--- src/rtl/conv_seq_ctrl.sv ---
// conv_seq_ctrl
// Sequencer for a sliding-window convolution engine. For every output
// position (r, c) it clears the accumulator, walks the KxK kernel window
// issuing image/kernel buffer read addresses, waits one cycle for the MAC
// pipeline to drain, then presents the result coordinates to a downstream
// consumer with a valid/ready handshake. Results are emitted in row-major
// order; a one-cycle done pulse marks the end of the job.
//
// All outputs are a pure decode of the registered state and counters, so
// the asynchronous reset clears them immediately without waiting for clk.
module conv_seq_ctrl #(
  parameter int IMG_W  = 8,
  parameter int IMG_H  = 8,
  parameter int K      = 3,
  parameter int ADDR_W = 8
) (
  input  logic              clk,
  input  logic              rst,
  input  logic              start,
  input  logic              out_ready,
  output logic [ADDR_W-1:0] img_addr,
  output logic [ADDR_W-1:0] ker_addr,
  output logic              mac_clr,
  output logic              mac_en,
  output logic              out_valid,
  output logic [ADDR_W-1:0] out_row,
  output logic [ADDR_W-1:0] out_col,
  output logic              busy,
  output logic              done
);

  typedef enum logic [2:0] {
    IDLE  = 3'd0,
    CLR   = 3'd1,
    MAC   = 3'd2,
    DRAIN = 3'd3,
    OUT   = 3'd4,
    DONE  = 3'd5
  } state_t;

  // Geometry constants sized to the address width.
  localparam logic [ADDR_W-1:0] W_L   = ADDR_W'(IMG_W);
  localparam logic [ADDR_W-1:0] K_L   = ADDR_W'(K);
  localparam logic [ADDR_W-1:0] KM1_L = ADDR_W'(K - 1);
  localparam logic [ADDR_W-1:0] CMAX_L = ADDR_W'(IMG_W - K);
  localparam logic [ADDR_W-1:0] RMAX_L = ADDR_W'(IMG_H - K);
  localparam logic [ADDR_W-1:0] ONE_L  = ADDR_W'(1);

  state_t            state_r, state_nxt_s;
  logic [ADDR_W-1:0] row_r, row_nxt_s;   // output row r
  logic [ADDR_W-1:0] col_r, col_nxt_s;   // output column c
  logic [ADDR_W-1:0] kr_r, kr_nxt_s;     // kernel row within window
  logic [ADDR_W-1:0] kc_r, kc_nxt_s;     // kernel column within window

  // State and counter registers; reset aborts any job and returns to IDLE.
  always_ff @(posedge clk or posedge rst) begin
    if (rst) begin
      state_r <= IDLE;
      row_r   <= '0;
      col_r   <= '0;
      kr_r    <= '0;
      kc_r    <= '0;
    end else begin
      state_r <= state_nxt_s;
      row_r   <= row_nxt_s;
      col_r   <= col_nxt_s;
      kr_r    <= kr_nxt_s;
      kc_r    <= kc_nxt_s;
    end
  end

  // Next-state and counter update; start is only looked at in IDLE.
  always_comb begin
    state_nxt_s = state_r;
    row_nxt_s   = row_r;
    col_nxt_s   = col_r;
    kr_nxt_s    = kr_r;
    kc_nxt_s    = kc_r;
    case (state_r)
      IDLE: begin
        if (start) begin
          state_nxt_s = CLR;
          row_nxt_s   = '0;
          col_nxt_s   = '0;
        end else begin
          state_nxt_s = IDLE;
        end
      end
      CLR: begin
        kr_nxt_s    = '0;
        kc_nxt_s    = '0;
        state_nxt_s = MAC;
      end
      MAC: begin
        if (kc_r == KM1_L) begin
          kc_nxt_s = '0;
          if (kr_r == KM1_L) begin
            kr_nxt_s    = '0;
            state_nxt_s = DRAIN;
          end else begin
            kr_nxt_s = kr_r + ONE_L;
          end
        end else begin
          kc_nxt_s = kc_r + ONE_L;
        end
      end
      DRAIN: begin
        state_nxt_s = OUT;
      end
      OUT: begin
        if (out_ready) begin
          if (col_r < CMAX_L) begin
            col_nxt_s   = col_r + ONE_L;
            state_nxt_s = CLR;
          end else if (row_r < RMAX_L) begin
            col_nxt_s   = '0;
            row_nxt_s   = row_r + ONE_L;
            state_nxt_s = CLR;
          end else begin
            state_nxt_s = DONE;
          end
        end else begin
          state_nxt_s = OUT;
        end
      end
      DONE: begin
        row_nxt_s   = '0;
        col_nxt_s   = '0;
        state_nxt_s = IDLE;
      end
      default: begin
        row_nxt_s   = '0;
        col_nxt_s   = '0;
        kr_nxt_s    = '0;
        kc_nxt_s    = '0;
        state_nxt_s = IDLE;
      end
    endcase
  end

  // Output decode from registered state; addresses/coordinates are zero
  // outside the states that own them.
  always_comb begin
    img_addr  = '0;
    ker_addr  = '0;
    mac_clr   = 1'b0;
    mac_en    = 1'b0;
    out_valid = 1'b0;
    out_row   = '0;
    out_col   = '0;
    busy      = (state_r != IDLE);
    done      = 1'b0;
    case (state_r)
      CLR: begin
        mac_clr = 1'b1;
      end
      MAC: begin
        mac_en   = 1'b1;
        img_addr = (row_r + kr_r) * W_L + (col_r + kc_r);
        ker_addr = kr_r * K_L + kc_r;
      end
      OUT: begin
        out_valid = 1'b1;
        out_row   = row_r;
        out_col   = col_r;
      end
      DONE: begin
        done = 1'b1;
      end
      default: begin
        mac_clr = 1'b0;
      end
    endcase
  end

endmodule

--- config.mk ---
export PLATFORM = asap7
export DESIGN_NAME = conv_seq_ctrl
export DESIGN_NICKNAME = d
export VERILOG_FILES = /design/src/rtl/conv_seq_ctrl.sv
export SDC_FILE = /design/constraint.sdc
export NUM_CORES = 1
export LEC_CHECK = 0
export BUFFER_PORTS_ARGS = -buffer_cell BUFx4_ASAP7_75t_R
export CORE_ASPECT_RATIO = 0.9
export CORE_MARGIN = 1
export CORE_UTILIZATION = 42
export CORNER = BC
export CTS_CLUSTER_DIAMETER = 50
export CTS_CLUSTER_SIZE = 20
export DETAILED_ROUTE_END_ITERATION = 8
export GPL_ROUTABILITY_DRIVEN = 0
export PLACE_DENSITY = 0.7
export SETUP_SLACK_MARGIN = 50.0
export SYNTH_ARGS = -nofsm -noshare
export SYNTH_HDL_FRONTEND = slang
export SYNTH_SLANG_ARGS = --single-unit
--- constraint.sdc ---
# times in ps, capacitances in fF
create_clock -name clk -period 410 [get_ports clk]
set_clock_uncertainty 20 [all_clocks]
set_input_delay 41 -clock clk [delete_from_list [all_inputs] [get_ports clk]]
set_output_delay 41 -clock clk [all_outputs]
set_load 5 [all_outputs]
==> flow_summary_export.csv, run 1 <==
group,metric,value,unit
status,run_status,"finished with violations",
status,violations,"setup timing",
floorplan,pin_count,41,
power,power_per_cell_area,13500,nW/um2
synth,async_reset_ff_share,100,%
synth,synth_cell_types,34,
detailed_routing,vias,2876,
synth,netlist.area_leader.share,29.6,%
grt,m4_usage,1.83,%
detailed_routing,drt_iter0_markers,95,
min_path,min_path_cells,3,
sta,layout_min_cycle_time,429,ps
clock_tree,htree_levels,2,
power,internal_portion_of_total_power,0.343,mW
sta,grt_setup_unrepaired,"yes",
floorplan,chipHeight,11.1,um
detailed_routing,drcViolationCount,0,
floorplan,fp.coreArea,89.5,um2
power,swShare,47.1,%
floorplan,die_width,12.1,um
worst_setup_path,regToRegEndpoint,"kr_r[5]",
clock_tree,clk_path_buf_depth,2,
cells_and_area,antenna-diode-count,0,
worst_setup_path,path_class,"reg -> out",
power,combPwrFrac,69.8,%
sta,slew_violations,0,
synth,synthTopCellsByCount,"41 x INVx1_ASAP7_75t_R, 30 x DFFASRHQNx1_ASAP7_75t_R, 22 x NOR2x1_ASAP7_75t_R",
grt,maximum_number_of_pins_on_one_net_before_global_route_repair,31,
placed_design,placed_cells_incl_taps,428,
job,drv_cap,0,
detailed_routing,final_antenna_net_count,0,
worst_setup_path,worstRegToRegCells,7,
sta,maxClockFrequency,2.33,GHz
floorplan,floorplan.initialDensity,42.9,%
sta,timing.final.hold_violations,0,
sta,finalWorstSetupSlack,-19.0,ps
clock_tree,cts_tree,"built",
cells_and_area,fillerInstances,495,
synth,syn_avg_cell_area,0.130,um2
grt,first_global_vias,2657,
placed_design,detailedPlacementHpwl,578,um
sta,worst-slew-pin-transition,188,ps
synth,yosys_most_used_dff,"DFFASRHQNx1_ASAP7_75t_R",
min_path,timing.hold.worst.start,"out_ready",
min_path,min_path_type,"in -> reg",
detailed_routing,post_drt_via_cell_ratio,6.42,
sta,setup_viol_count_final,3,
cells_and_area,fraction_of_final_layout_cells_with_drive_strength_greater_than_1,40.8,%
grt,gr-usage-m3,14.3,%
worst_setup_path,cp.arrival,368,ps
synth,cell_types_occupying_the_most_area_after_synthesis,"DFFASRHQNx1_ASAP7_75t_R 30%, FAx1_ASAP7_75t_R 8.5%, XNOR2x2_ASAP7_75t_R 6.3%",
power,p_leak,30.9,nW
power,total_power,0.649,mW
power,pwr-share-clk,13.3,%
grt,groute.usage.overall,6.93,%
clock_tree,cts.clk_slew.worst_paths,23,ps
floorplan,design.die.area,134,um2
worst_setup_path,worst-path-max-fanout,4,
synth,yosysTopAreaCell,"DFFASRHQNx1_ASAP7_75t_R",
sta,slew_headroom,41.4,%
grt,routing_usage_on_m2,15.9,%
clock_tree,clk-insertion-delay-late,38,ps
min_path,min_to,"col_r[0]",
power,seq_power_share,16.9,%
worst_setup_path,critPathLaunchType,"flop",
synth,synthesis.instances,296,
floorplan,rows,33,
detailed_routing,drt_wl_total,739,um
synth,part_of_the_yosys_area_used_for_sequential_elements,29.6,%
detailed_routing,route.layer.m2.wl,273,um
placed_design,dp_worst_setup_slack,0.972,ps
worst_setup_path,ff_to_ff_setup_slack,104,ps
detailed_routing,detailroute.wirelength.m4,68,um
synth,post_synthesis_instance_area,38.4,um2
worst_setup_path,critical_path_required,349,ps
power,power.net_switching,0.306,mW
cells_and_area,finalNonFillerCells,448,
worst_setup_path,reg2reg_from,"state_r[2]",
grt,grt_pass1_wl,1230,um
detailed_routing,avgRoutedWirePerCell,1.65,um
grt,overflow_after_grt,0,
cells_and_area,area_growth,24.8,%
clock_tree,cts_sinks,30,
synth,yosysWarningCount,1,
detailed_routing,wl_m3,375,um
placed_design,io_buffer_count,35,
synth,synthMostInstantiatedCell,"INVx1_ASAP7_75t_R",
power,ir_drop,0.00406,V
grt,busiest_layer,"M2",
synth,ys_seq_elements,30,
detailed_routing,drt_first_pass_iters,3,
worst_setup_path,cp-end-kind,"output pin",
clock_tree,clock-root-buffer,"BUFx2_ASAP7_75t_R",
cells_and_area,nets,401,
sta,period_share,105,%
clock_tree,cts_buffers,5,
worst max-delay path by stage:
stage	startpoint	to	cells past startpoint
6_report	kr_r[0]	img_addr[7]	14
5_1_grt	kr_r[0]	img_addr[7]	14
4_1_cts	kr_r[0]	img_addr[7]	14
3_5_place_dp	kc_r[1]	img_addr[7]	13
3_3_place_gp	kc_r[1]	img_addr[7]	13
2_1_floorplan	kr_r[0]	img_addr[7]	13
metal layers:
layer | vias up | part of all wire (%)
M7 | - | 0
M6 | 0 | 0
M5 | 0 | 2.8
M4 | 31 | 9.2
M3 | 188 | 51
M2 | 1585 | 37
M1 | 1072 | -
registers in the layout (all words and copies together), names as in the netlist:
name,cells
kc_r,8
kr_r,8
row_r,8
col_r,3
state_r,3
final cells by class:
class                   instances  area, um2  share of cell area (%)
multi-input cells             203       23.6                    49.2
inverters                      41       1.91                    3.99
tie cells                      35       1.53                    3.20
repair buffers                 65       6.74                    14.1
clock inverters                 1     0.0875                   0.183
flip-flops and latches         30       11.4                    23.7
well taps                      66       1.92                    4.02
clock buffers                   7      0.773                    1.61
cell families after synthesis:
group                    Yosys count  synth area share [%]
adder cells (fa/ha/maj)           21                  10.2
AO/OA/AOI/OAI                     56                  15.8
XOR/XNOR                          24                  10.0
other                              2                 0.228
buffers and inverters             61                  9.12
AND/OR/NAND/NOR                  102                  25.0
flip-flops                        30                  29.6
cells in the final DEF, fill, tap and decap left out, drive strengths merged:
master,count
AOI211,1
OA21,10
FA,16
BUF,72
AND2,19
OAI22,1
OA22,1
AO31,1
AND4,3
AO22,1
OR2,9
NAND2,4
OR5,4
AOI21,4
NOR2,23
AND5,5
DFFASRHQN,30
AND3,13
TIELO,5
OA211,4
OR3,15
INV,42
XNOR2,15
OR4,7
OAI21,13
XOR2,9
MAJ,5
TIEHI,30
AO21,20
critical path: stages, from the launching register on:
cell and delay, ps:
DFFASRHQNx1_ASAP7_75t_R 54, NOR2x2_ASAP7_75t_R 11, FAx1_ASAP7_75t_R 29, BUFx3_ASAP7_75t_R 18
XOR2x2_ASAP7_75t_R 22, AO21x1_ASAP7_75t_R 16, AO21x1_ASAP7_75t_R 15, AO22x2_ASAP7_75t_R 20
FAx1_ASAP7_75t_R 22, FAx1_ASAP7_75t_R 19, XOR2x2_ASAP7_75t_R 29, XNOR2x2_ASAP7_75t_R 21
XNOR2x2_ASAP7_75t_R 25, AND2x4_ASAP7_75t_R 13, BUFx6f_ASAP7_75t_R 14
timing repair:
action | in CTS | in global routing
setup buffers | 9 | 3
setup endpoints to repair | 9 | 9
pin swaps | 20 | 10
hold buffers | 0 | 0
resized for setup | 21 | 7
gates cloned | 0 | 0
power by group through the flow:
| stage | logic (mW) | clock network (mW) | registers [mW] |
|---|---|---|---|
| floorplan | 0.351 | 0 | 0.109 |
| global placement | 0.411 | 0 | 0.113 |
| detailed placement | 0.412 | 0 | 0.113 |
| CTS | 0.439 | 0.0879 | 0.110 |
| global route | 0.470 | 0.0909 | 0.111 |
| finish | 0.452 | 0.0866 | 0.110 |
through the flow:
| step | setup TNS [ps] | area, um2 | hold WS, ps | utilization [%] |
|---|---|---|---|---|
| 2_1_floorplan | 0 | 40.1 | 20.8 | - |
| 3_3_place_gp | 0 | 45.4 | 22.3 | 50.7 |
| 3_5_place_dp | 0 | 45.4 | 22.5 | 50.7 |
| 4_1_cts | -41.0 | 47.5 | 11.9 | 53.0 |
| 5_1_grt | -74.6 | 47.9 | 11.1 | 53.5 |
| 6_report | -42.1 | 47.9 | 12.4 | 53.5 |
(Power assumes the default switching activity.)
==> run 2, diff against run 1 <==
Settings changed: PLACE_DENSITY 0.7 to 0.77.
==> run 2 against run 1 <==
The run still ends with setup timing unresolved; first-iteration DRC count fell by 23%; worst hold slack improved by 0.30 ps; non-clock buffer count rose by 2; sequential power barely moved; critical endpoint unchanged; largest power group unchanged; highest routed layer unchanged.
==> flow_summary_export.csv, run 2 (same netlist as run 1, synthesis figures left out) <==
group,metric,value,unit
floorplan,floorplan.initialDensity,42.9,%
clock_tree,htree_levels,2,
worst_setup_path,path_class,"reg -> out",
floorplan,design.die.area,134,um2
detailed_routing,drt_iter0_markers,73,
placed_design,placed_cells_incl_taps,425,
grt,first_global_vias,2774,
detailed_routing,drcViolationCount,0,
floorplan,die_width,12.1,um
power,ir_drop,0.00427,V
detailed_routing,drt_first_pass_iters,3,
clock_tree,clock-root-buffer,"BUFx2_ASAP7_75t_R",
clock_tree,cts_sinks,30,
sta,finalWorstSetupSlack,-24.8,ps
detailed_routing,final_antenna_net_count,0,
floorplan,rows,33,
power,power_per_cell_area,13200,nW/um2
detailed_routing,post_drt_via_cell_ratio,6.34,
clock_tree,clk-insertion-delay-late,37,ps
grt,maximum_number_of_pins_on_one_net_before_global_route_repair,31,
cells_and_area,fraction_of_final_layout_cells_with_drive_strength_greater_than_1,41.0,%
detailed_routing,wl_m3,390,um
detailed_routing,avgRoutedWirePerCell,1.68,um
sta,setup_viol_count_final,2,
cells_and_area,layout_commonest_cell,"INVx1_ASAP7_75t_R",
worst_setup_path,reg2reg_from,"state_r[2]",
floorplan,pin_count,41,
job,drv_cap,0,
cells_and_area,nets,403,
worst_setup_path,critical_path_required,349,ps
detailed_routing,detailroute.wirelength.m4,79,um
min_path,timing.hold.worst.start,"out_ready",
clock_tree,hold_bufs_at_cts,0,
placed_design,io_buffer_count,35,
sta,slew_violations,0,
floorplan,fp.coreArea,89.5,um2
detailed_routing,drt_wl_total,754,um
detailed_routing,route.layer.m2.wl,261,um
cells_and_area,finalNonFillerCells,449,
worst_setup_path,critPathLaunchType,"flop",
grt,grt_pass1_wl,1280,um
power,p_leak,30.7,nW
sta,grt_setup_unrepaired,"yes",
worst_setup_path,cp-end-kind,"output pin",
detailed_routing,vias,2846,
sta,period_share,106,%
worst_setup_path,cp-startpoint,"kr_r[0]",
clock_tree,cts_tree,"built",
floorplan,chipHeight,11.1,um
sta,slew_headroom,41.3,%
sta,worst-slew-pin-transition,188,ps
detailed_routing,routed.top_layer,"M5",
status,violations,"setup timing",
clock_tree,clk_path_buf_depth,2,
clock_tree,cts.clk_slew.worst_paths,22,ps
grt,groute.usage.overall,7.28,%
cells_and_area,biggest_regs,"kc_r: 8 flops, kr_r: 8 flops, row_r: 8 flops",
sta,layout_min_cycle_time,435,ps
worst_setup_path,cp.arrival,374,ps
power,total_power,0.627,mW
worst_setup_path,worst-path-max-fanout,3,
sta,maxClockFrequency,2.30,GHz
placed_design,detailedPlacementHpwl,588,um
cells_and_area,antenna-diode-count,0,
sta,timing.final.hold_violations,0,
cells_and_area,layout.cells.most_common_list,"36 x INVx1_ASAP7_75t_R, 32 x BUFx3_ASAP7_75t_R, 30 x DFFASRHQNx1_ASAP7_75t_R, 30 x TIEHIx1_ASAP7_75t_R, 26 x BUFx4_ASAP7_75t_R",
status,run_status,"finished with violations",
grt,overflow_after_grt,0,
min_path,min_path_type,"in -> reg",
cells_and_area,area_growth,24.1,%
clock_tree,cts_buffers,5,
[run 2: metal layers]
layer / global-route usage, % / vias up
M4: 1.56 / 31
M5: 1.96 / 0
M3: 15.2 / 206
M6: 0 / 0
M1: - / 1075
M7: 0 / -
M2: 16.6 / 1534
[run 2: area by class of cell]
cell class | count | area [um2]
Tap cell | 66 | 1.92
Inverter | 41 | 1.88
Fill cell | 459 | 41.8
Clock buffer | 6 | 0.539
Sequential cell | 30 | 11.4
Multi-Input combinational cell | 203 | 23.6
Clock inverter | 1 | 0.0729
Timing Repair Buffer | 67 | 6.77
Tie cell | 35 | 1.53
[run 2: what timing repair did]
action / 4_1_cts / 5_1_grt
gates resized for setup: 18 / 5
endpoints found under the hold margin: 0 / 0
setup endpoints to repair: 9 / 9
pin swaps: 22 / 9
setup buffers: 15 / 2
[run 2: power breakdown]
group / internal, mW / switching (mW)
Sequential: 0.0915 / 0.0170
Combinational: 0.205 / 0.246
Clock: 0.0286 / 0.0385
Total: 0.326 / 0.302
[run 2: stage by stage]
step	utilization [%]	cell area [um2]	hold WS, ps	setup TNS (ps)	setup slack [ps]
finish	53.2	47.6	12.6	-37.6	-24.8
floorplan	-	40.1	20.8	0	11.4
CTS	52.9	47.3	11.9	-41.2	-25.9
global route	53.2	47.6	11.7	-66.7	-35.7
detailed placement	50.4	45.1	22.6	-3.93	-2.36
global placement	50.4	45.1	22.5	0	4.36
[run 2: critical path, stage by stage, from the launching register on]
cell                     delay (ps)
DFFASRHQNx1_ASAP7_75t_R          47
BUFx3_ASAP7_75t_R                19
NOR2x2_ASAP7_75t_R                9
FAx1_ASAP7_75t_R                 30
BUFx3_ASAP7_75t_R                18
XOR2x2_ASAP7_75t_R               21
AO21x1_ASAP7_75t_R               16
AO21x1_ASAP7_75t_R               15
AO22x2_ASAP7_75t_R               20
FAx1_ASAP7_75t_R                 20
FAx1_ASAP7_75t_R                 21
XOR2x2_ASAP7_75t_R               29
XNOR2x2_ASAP7_75t_R              21
XNOR2x2_ASAP7_75t_R              25
AND2x4_ASAP7_75t_R               13
BUFx6f_ASAP7_75t_R               14
[run 2: final timing paths]
path	end	slack, ps	cells past startpoint
max in group asynchronous	kc_r[6]	305	2
min	col_r[0]	13	3
min in group asynchronous	row_r[2]	34	2
max reg2reg	kr_r[5]	107	7
max	img_addr[7]	-25	15
min reg2reg	row_r[3]	23	1
==> run 3, diff against run 2 <==
Settings changed: BUFFER_PORTS_ARGS -buffer_cell BUFx4_ASAP7_75t_R to unset, DONT_BUFFER_PORTS set to 1, PLACE_DENSITY 0.77 to 0.73.
==> run 3 against run 2 <==
The run still ends with setup timing unresolved; non-clock buffer count fell by 43; die area is the same; maximum frequency grew 2.1%; combinational power decreased by 10%; power fell by 4.2%; critical endpoint unchanged; largest cell class unchanged; highest routed layer unchanged.
==> flow_summary_export.csv, run 3 (same netlist as run 1, synthesis figures left out) <==
group,metric,value,unit
detailed_routing,drcViolationCount,0,
worst_setup_path,timing.critical_path.mode_cell,"FAx1_ASAP7_75t_R",
detailed_routing,drt_wl_total,730,um
sta,slew_headroom,40.8,%
grt,maximum_number_of_pins_on_one_net_before_global_route_repair,31,
worst_setup_path,cp_slowest_stage_delay,59,ps
placed_design,placement.cell_area,41.3,um2
cells_and_area,biggest_regs,"kc_r: 8 flops, kr_r: 8 flops, row_r: 8 flops",
clock_tree,clk-insertion-delay-late,37,ps
sta,finalWorstSetupSlack,-15.8,ps
floorplan,rows,33,
detailed_routing,wl_m3,363,um
power,p_leak,25.4,nW
job,drv_cap,0,
detailed_routing,avgRoutedWirePerCell,1.79,um
worst_setup_path,worstRegToRegCells,6,
worst_setup_path,endpoint,"img_addr[7]",
grt,grt_pass1_wl,1200,um
sta,layout_min_cycle_time,426,ps
worst_setup_path,cp-startpoint,"kr_r[0]",
cells_and_area,antenna-diode-count,0,
worst_setup_path,crit_buf_inv,0,
cells_and_area,layout.cells.most_common_list,"38 x INVx1_ASAP7_75t_R, 30 x DFFASRHQNx1_ASAP7_75t_R, 30 x TIEHIx1_ASAP7_75t_R",
worst_setup_path,path_class,"reg -> out",
grt,overflow_after_grt,0,
worst_setup_path,cp.arrival,365,ps
floorplan,design.die.area,134,um2
cells_and_area,fillerInstances,461,
clock_tree,htree_levels,2,
sta,setup_viol_count_final,3,
cells_and_area,area_growth,12.6,%
sta,worst-slew-pin-transition,189,ps
sta,timing.final.hold_violations,0,
power,power_per_cell_area,13900,nW/um2
placed_design,placed_cells_incl_taps,388,
status,violations,"setup timing",
sta,slew_violations,0,
sta,period_share,104,%
detailed_routing,vias,2664,
placed_design,io_buffer_count,0,
cells_and_area,fraction_of_final_layout_cells_with_drive_strength_greater_than_1,33.1,%
cells_and_area,stdcell_area,43.2,um2
sta,maxClockFrequency,2.35,GHz
cells_and_area,finalNonFillerCells,407,
worst_setup_path,regToRegEndpoint,"kr_r[5]",
detailed_routing,route.layer.m2.wl,263,um
worst_setup_path,timing.critical_path.cells,"NOR2x2 > FAx1 > XOR2x2 > AO21x1 > AO21x1 > AO22x2 > FAx1 > FAx1 > XOR2x2 > XNOR2x2 > XNOR2x2 > AND2x4",
detailed_routing,drt_iter0_markers,83,
floorplan,fp.coreArea,89.5,um2
detailed_routing,final_antenna_net_count,0,
clock_tree,clk_path_buf_depth,2,
worst_setup_path,slowest_stage,"DFFASRHQNx1_ASAP7_75t_R",
grt,groute.usage.overall,6.82,%
cells_and_area,layout_commonest_cell,"INVx1_ASAP7_75t_R",
clock_tree,cts.clk_slew.worst_paths,22,ps
worst_setup_path,worst-path-max-fanout,4,
detailed_routing,post_drt_via_cell_ratio,6.55,
worst_setup_path,critical_path_required,349,ps
worst_setup_path,critPathLaunchType,"flop",
sta,grt_setup_unrepaired,"yes",
grt,first_global_vias,2502,
status,run_status,"finished with violations",
min_path,min_path_type,"in -> reg",
clock_tree,cts_sinks,30,
worst_setup_path,ff_to_ff_setup_slack,119,ps
worst_setup_path,reg2reg_from,"state_r[2]",
worst_setup_path,critical_path_depth,12,
floorplan,die_width,12.1,um
floorplan,floorplan.initialDensity,42.9,%
sta,timing.setup.tns,-29.4,ps
detailed_routing,drt_first_pass_iters,4,
floorplan,pin_count,41,
placed_design,detailedPlacementHpwl,577,um
clock_tree,cts_buffers,5,
cells_and_area,nets,360,
floorplan,chipHeight,11.1,um
worst_setup_path,cp-end-kind,"output pin",
worst_setup_path,crit_family,"XOR/XNOR gates",
power,ir_drop,0.00516,V
clock_tree,cts_tree,"built",
clock_tree,clock-root-buffer,"BUFx2_ASAP7_75t_R",
detailed_routing,detailroute.wirelength.m4,72,um
## run 3: changes by cell type in the layout (fill, tap and decap cells not counted), sizes merged
cell	before	now
INV	42	41
BUF	73	32
## run 3: how the worst min path moves through the flow
stage / startpoint / to / slack, ps / cells past startpoint
4_1_cts: out_ready / col_r[2] / 2 / 3
5_1_grt: out_ready / col_r[0] / 2 / 3
3_5_place_dp: row_r[2] / row_r[2] / 23 / 1
3_3_place_gp: row_r[2] / row_r[2] / 22 / 1
2_1_floorplan: row_r[2] / row_r[2] / 21 / 1
6_report: out_ready / col_r[2] / 4 / 3
## run 3: stage by stage
stage | hold slack [ps] | setup slack, ps | util [%] | total power, mW
global placement | 22.4 | 15.3 | 46.2 | 0.490
finish | 3.80 | -15.8 | 48.3 | 0.601
detailed placement | 23.1 | 9.49 | 46.2 | 0.493
global route | 1.75 | -29.9 | 48.3 | 0.624
floorplan | 20.8 | 11.4 | - | 0.460
CTS | 2.15 | -18.0 | 47.8 | 0.593
## run 3: area by class of cell
| cell class | count | area (um2) | share of cell area [%] |
|---|---|---|---|
| Tap cell | 66 | 1.92 | 4.45 |
| Inverter | 41 | 1.84 | 4.25 |
| Tie cell | 35 | 1.53 | 3.54 |
| Sequential cell | 30 | 11.4 | 26.3 |
| Clock buffer | 8 | 0.846 | 1.96 |
| Timing Repair Buffer | 24 | 2.14 | 4.96 |
| Multi-Input combinational cell | 203 | 23.6 | 54.5 |
## run 3: timing repair
action / CTS / global route
setup buffers: 6 / 4
hold buffers: 1 / 0
pin swaps: 9 / 3
resized for setup: 1 / 3
setup endpoints to repair: 7 / 8
endpoints found under the hold margin: 1 / 0
## run 3: power by group
part	internal (mW)	total [mW]	switching (mW)
registers	0.0915	0.112	0.0202
clock network	0.0467	0.0850	0.0382
logic	0.171	0.405	0.233
## run 3: routing by layer
metal	GRT usage (%)	part of all wire [%]
M2	15.5	36
M3	14.0	50
M6	0	0
M5	2.05	4.1
M7	0	0
M4	1.74	9.9
## run 3: worst reg2reg max path, stage delays in order, from the launching register on
cell	delay [ps]
DFFASRHQNx1_ASAP7_75t_R	56
INVx1_ASAP7_75t_R	24
OR3x4_ASAP7_75t_R	51
INVx1_ASAP7_75t_R	67
OR3x1_ASAP7_75t_R	36
OAI21x1_ASAP7_75t_R	14
AOI21x1_ASAP7_75t_R	11
